==> src/rtl/pc_gen.sv <==
// rtl/pc_gen.sv - fetch-stage program counter with redirect, debug halt/step and advance counter
module pc_gen #(
  parameter int                XLEN          = 32,
  parameter int                STEP          = 4,
  parameter logic [XLEN-1:0]   RESET_VECTOR  = '0,
  parameter int                HALT_ON_RESET = 0,
  parameter int                CNT_W         = 32
) (
  input  logic             clk,
  input  logic             rst_n,
  input  logic             stall,
  input  logic             redirect_valid,
  input  logic [XLEN-1:0]  redirect_target,
  input  logic             halt_req,
  input  logic             resume_req,
  input  logic             step_req,
  input  logic             dbg_pc_we,
  input  logic [XLEN-1:0]  dbg_pc_wdata,
  output logic [XLEN-1:0]  pc,
  output logic [XLEN-1:0]  pc_plus_step,
  output logic             fetch_valid,
  output logic             halted,
  output logic             misalign,
  output logic [XLEN-1:0]  misalign_addr,
  output logic [CNT_W-1:0] adv_count
);

  typedef enum logic [1:0] {
    S_RUN    = 2'd0,
    S_HALTED = 2'd1,
    S_STEP   = 2'd2
  } state_t;

  localparam state_t RESET_STATE = (HALT_ON_RESET != 0) ? S_HALTED : S_RUN;

  state_t           state_q, state_d;
  logic [XLEN-1:0]  pc_q, pc_d;
  logic [XLEN-1:0]  maddr_q, maddr_d;
  logic [CNT_W-1:0] cnt_q, cnt_d;
  logic             mis_q, mis_d;
  logic             advance;
  logic             target_aligned;

  assign pc_plus_step   = pc_q + XLEN'(STEP);
  assign advance        = (state_q != S_HALTED) && !stall;
  assign target_aligned = (redirect_target[1:0] == 2'b00);

  always_ff @(posedge clk or negedge rst_n) begin
    if (!rst_n) begin
      state_q <= RESET_STATE;
      pc_q    <= RESET_VECTOR;
      maddr_q <= '0;
      cnt_q   <= '0;
      mis_q   <= 1'b0;
    end else begin
      state_q <= state_d;
      pc_q    <= pc_d;
      maddr_q <= maddr_d;
      cnt_q   <= cnt_d;
      mis_q   <= mis_d;
    end
  end

  always_comb begin
    state_d = state_q;
    pc_d    = pc_q;
    maddr_d = maddr_q;
    cnt_d   = cnt_q;
    mis_d   = 1'b0;

    // A misaligned redirect is dropped: fetch continues sequentially and the target is logged.
    if (advance) begin
      cnt_d = cnt_q + CNT_W'(1);
      if (redirect_valid && target_aligned) begin
        pc_d = redirect_target;
      end else begin
        pc_d = pc_plus_step;
        if (redirect_valid) begin
          mis_d   = 1'b1;
          maddr_d = redirect_target;
        end
      end
    end

    case (state_q)
      S_RUN: begin
        if (advance && halt_req) state_d = S_HALTED;
      end
      S_STEP: begin
        if (advance) state_d = S_HALTED;
      end
      S_HALTED: begin
        if (dbg_pc_we) pc_d = dbg_pc_wdata & ~XLEN'(3);
        if (step_req) begin
          state_d = S_STEP;
        end else if (resume_req && !halt_req) begin
          state_d = S_RUN;
        end
      end
      default: state_d = RESET_STATE;
    endcase
  end

  assign pc            = pc_q;
  assign fetch_valid   = advance;
  assign halted        = (state_q == S_HALTED);
  assign misalign      = mis_q;
  assign misalign_addr = maddr_q;
  assign adv_count     = cnt_q;

endmodule

==> config.mk <==
export PLATFORM = asap7
export DESIGN_NAME = pc_gen
export DESIGN_NICKNAME = d
export VERILOG_FILES = /design/src/rtl/pc_gen.sv
export SDC_FILE = /design/constraint.sdc
export NUM_CORES = 1
export LEC_CHECK = 0
export ABC_AREA = 1
export BUFFER_PORTS_ARGS = -buffer_cell BUFx2_ASAP7_75t_R
export CAP_MARGIN = 10
export CORE_MARGIN = 1
export CORE_UTILIZATION = 38
export CORNER = BC
export DETAILED_ROUTE_END_ITERATION = 12
export PLACE_DENSITY = 0.68
export SYNTH_ARGS = -nofsm -noshare
export SYNTH_HDL_FRONTEND = slang
export SYNTH_SLANG_ARGS = --single-unit
==> constraint.sdc <==
# times in ps, capacitances in fF
create_clock -name clk -period 240 [get_ports clk]
set_input_delay 36 -clock clk [delete_from_list [all_inputs] [get_ports clk]]
set_output_delay 36 -clock clk [all_outputs]
set_load 2 [all_outputs]
-- Word level (Yosys, flattened, before mapping)
Cells that the tools add are included.
- flip-flop bits (word level): 99
- input bits: 72
- output and inout port bits: 131
- $add $sub $neg: 2
- eq/ne operators: 6
- mux-type cells: 12
- bitwise logic cells: 1
- reduce and logical (&&, ||, !) cells: 10
- operator list (operator ; count):
    32-bit 2-to-1 mux ; 4
    32-bit by 1-bit adder with 32-bit output, second input constant ; 1
    32-bit by 3-bit adder with 32-bit output, second input constant ; 1
    2-bit 2-to-1 mux ; 4
    2-bit one-hot mux with 3 select lines ; 1
    3-bit AND reduction ; 2
    1-bit logical AND ; 4
    2-bit logical NOT ; 2
    2-bit inequality test, second input constant ; 2
    1-bit 2-to-1 mux ; 3
    3-bit by 2-bit inequality test with 1-bit output, second input constant ; 1
    2-bit by 1-bit == test with 1-bit output, second input constant ; 1
    2-bit == test, second input constant ; 1
    1-bit logical NOT ; 2
    2-bit by 1-bit inequality test with 1-bit output, second input constant ; 1
    1-bit inverter ; 1

-- Logic depth before layout (Yosys ltp)
- depth in word-level cells: 6
- gate-level depth with buffers: 9

-- Least setup slack after synthesis
No wires, ideal clock.
- path kind: register to output
- from: register pc_q[2], in the netlist pc[2]
- to: output port pc_plus_step[21]
- data arrival time: 195.6 ps
- slack: 8.4 ps
- cell stages (with the launch flop): 8
- cell sequence: DFFASRHQNx1 > NOR2x2 > NAND2x2 > NOR2x2 > NAND2x2 > NOR2x1 > AND2x2 > OR2x2
- cells in the longest elaborated chain, start to end: 1
- ends and longest elaborated chain (item ; RTL line ; text):
    start, declared ; 37 ; logic [XLEN-1:0] pc_q, pc_d;
    start signal, assigned ; 57 ; pc_q <= pc_d;
    32-bit by 3-bit adder with 32-bit output ; 44 ; assign pc_plus_step = pc_q + XLEN'(STEP);
    end, declared ; 20 ; output logic [XLEN-1:0] pc_plus_step,
Every way passes these cells.

-- Worst setup path in the final report
- from: register pc_q[2], in the netlist pc[2]
- to: output port pc_plus_step[28]
The elaborated chain is that of the path after synthesis.

==> qor.yml <==
run_status:
  status: "finished with violations"
  violations: "negative setup slack"
logic_synthesis:
  synth_top_area_cell: "DFFASRHQNx1"
  synth_adder_area_share_pct: 0
  ys_async_sr_fraction_pct: 100.0
  synth_most_common_cell: "INVx1"
  synth_common_cells: "INVx1 (116), DFFASRHQNx1 (99), NOR2x1 (71)"
  synthTopCellsByArea: "DFFASRHQNx1 (40%), XOR2x2 (6.7%), NOR2x1 (6.7%)"
  synth_top_area_share_pct: 40.39
  synth_comb_area_leader: "simple AND/OR/NAND/NOR gates"
  yosys_warnings: 1
  synth_compound_area_share_pct: 17.43
  synthCells: 683
  synth_cell_type_count: 36
  synth-xor-area-share_pct: 6.732
  ys_seq_area_share_pct: 40.39
  synthSimpleGateAreaFrac_pct: 27.24
  syn-cell-area_um2: 92.92
  synth-seq-cells: 99
  synth.avg_cell_area_um2: 0.1360
  synth_ff_type: "DFFASRHQNx1"
worst_setup_path:
  arrival_ps: 240
  crit_path_frequent_cell: "NOR2x2"
  crit_family: "simple AND/OR/NAND/NOR gates"
  startpoint: "pc[2]$_DFF_PN0_"
  critPathCaptureType: "primary output"
  path_cells: "NOR2x2 > BUFx3 > BUFx6f > NAND2x2 > NOR2x2 > NAND2x2 > NOR2x2 > XOR2x2 > BUFx3"
  critPathLaunchType: "flip-flop"
  criticalPathCategory: "reg2out"
  slowest_stage: "DFFASRHQNx1"
  worstPathMaxFanout: 3
  critPathBufInv: 3
  cp.required_ps: 204
  r2r_start: "pc[3]$_DFF_PN0_"
  critPathMaxStageDelay_ps: 51
hold_path:
  hold_class: "in2reg"
  hp-start: "redirect_target[23]"
placed_design:
  dp.cells: 1104
  place.gp.congestion: 0.6084
  hpwl_um: 1900
  port_buffers: 200
  place_area_um2: 116.2
  place_ws_ps: 8.457
floorplanning:
  die_area_um2: 311.1
  dieHeight_um: 17.64
  io_pins: 203
  coreArea_um2: 240.2
  die_x_um: 17.64
  initial_utilization_pct: 38.69
  rows: 57
power:
  ir_worst_vdd_mv: 9.359
  p_leak_nw: 65.33
  total_power_mw: 3.663
  power_per_cell_area_nw_per_um2: 29190
grt:
  m4_usage_pct: 3.554
  grt_max_degree: 70
  grt-ovfl-total: 0
  gr-usage-m2_pct: 21.17
  grt_pass1_vias: 7075
  grt_pass1_wl_um: 3628
  top_usage_layer: "M2"
  grt_usage_pct: 9.384
  grtUsagem3_pct: 18.19
sta:
  fin_crit_ps: 275.6
  hold_viol: 0
  maxSlewHeadroom_pct: 52.66
  fin_ws_ps: -35.61
  period_share_pct: 114.8
  fmax_mhz: 3628
  setup_viol: 25
  rsz0062_at_grt: "true"
  tightest_slew_ps: 151.5
  finalClockSkew_ps: 5.251
  slew_violations: 0
routing:
  wl_per_cell_um: 2.051
  vias: 7655
  drc: 0
  drtPass1Iterations: 3
  drtIter0Drc: 144
  via_per_inst: 6.460
  routed_wirelength_um: 2431
  ant_nets: 0
finish:
  layout.nets: 1138
  stdcell_count: 1185
  num_antenna_cells: 0
  drive_above_1_share_pct: 41.55
  fin_area_um2: 125.5
  area_growth_pct: 35.02
  nFillCells: 1297
cts:
  clkSlewWorstSetupHoldPaths_ps: 25
  root_buffer: "BUFx4"
  clk_latency_ps: 54
  cts_tree: "done"
  clock_path_buffers: 2
  cts_max_level: 3
  cts_buffers: 9
  cts_sinks: 99
run:
  cap_violations: 0
==> kinds of logic (layout without fill, tap and decap cells) <==
group | Yosys count | after routing
other cells | 1 | 99
compound gates | 143 | 143
buf+inv | 148 | 438
xor+xnor | 39 | 39
flops | 99 | 99
simple gates | 253 | 253
==> cell usage in the layout, fill, tap and decap left out, types with 2 or more instances in the layout <==
master / synthesis / final
OR4x1: 4 / 4
AOI221x1: 11 / 11
NAND2x1: 47 / 43
OA22x2: 6 / 6
OR3x1: 3 / 3
NAND3x1: 15 / 15
AOI21x1: 25 / 25
AO221x1: 2 / 2
AND2x2: 31 / 30
NOR2x1: 71 / 67
NAND3x2: 3 / 3
OR2x2: 7 / 7
NAND2x2: 4 / 8
BUFx3: 5 / 86
XOR2x2: 39 / 39
INVx1: 116 / 112
CKINVDCx8: 0 / 2
OA21x2: 9 / 9
BUFx6f: 2 / 10
AND3x1: 44 / 43
INVx2: 6 / 10
AO22x1: 8 / 8
DFFASRHQNx1: 99 / 99
NOR2x2: 6 / 10
INVx5: 0 / 3
TIEHIx1: 1 / 99
BUFx2: 18 / 204
AND4x1: 8 / 8
OAI21x1: 22 / 22
NOR3x1: 6 / 6
BUFx4: 0 / 9
AO21x1: 58 / 58
==> through the flow <==
step           utilization, %  hold WS (ps)  TNS [ps]
3_5_place_dp            48.40         41.36         0
3_3_place_gp            48.40         41.60         0
2_1_floorplan               -         19.10         0
6_report                52.24         2.177    -617.4
4_1_cts                 51.88       0.09518    -665.7
5_1_grt                 52.24       0.04203    -901.9
==> worst reg2reg max path, delay by kind of cell (launching register included) <==
family                 cells  stage delay [ps]
AO/OA/AOI/OAI              1               12
XOR/XNOR                   1               25
buffers and inverters      4               59
flip-flops                 1               52
AND/OR/NAND/NOR            5               65
==> flip-flops by register name (all words and copies together), names as in the netlist <==
name	cells
adv_count	32
misalign	1
misalign_addr	32
pc	32
state_q	2
==> metal layers <==
| layer | routed length (um) | vias up |
|---|---|---|
| M4 | 306 | 126 |
| M6 | 0 | 2 |
| M7 | 0 | - |
| M1 | - | 2850 |
| M5 | 132 | 2 |
| M3 | 1112 | 503 |
| M2 | 879 | 4172 |
==> timing repair <==
item,in CTS,in global routing
endpoints found under the hold margin,30,0
endpoints found under the setup margin,22,26
pin swaps,28,14
gates resized for setup,42,4
hold buffers,29,0
setup buffers,28,9
==> final timing paths <==
path                                              to  slack, ps  depth (start not counted)
max                                 pc_plus_step[28]        -36                          9
min                                 pc[23]$_DFF_PN0_          2                          3
max reg2reg                         pc[12]$_DFF_PN0_         14                         11
min reg2reg                 adv_count[6]$_DFFE_PN0P_         45                          1
max in group asynchronous  adv_count[23]$_DFFE_PN0P_        185                          3
min in group asynchronous           pc[22]$_DFF_PN0_          4                          3
==> final cells by class <==
type,instances,area (um^2),area share (%)
tap,114,3.324,2.650
clock inverter,7,1.618,1.290
tie,99,4.330,3.451
timing repair buffer,300,23.85,19.01
inverter,122,5.482,4.370
clock buffer,9,0.9185,0.7321
sequential,99,37.53,29.91
multi-input combinational,435,48.41,38.58
==> report_power, final <==
| group | switching [mW] | internal (mW) |
|---|---|---|
| logic | 1.14 | 1.09 |
| clock network | 0.263 | 0.123 |
| registers | 0.159 | 0.893 |
| total | 1.56 | 2.10 |
Power figures use the tool's default switching activity.
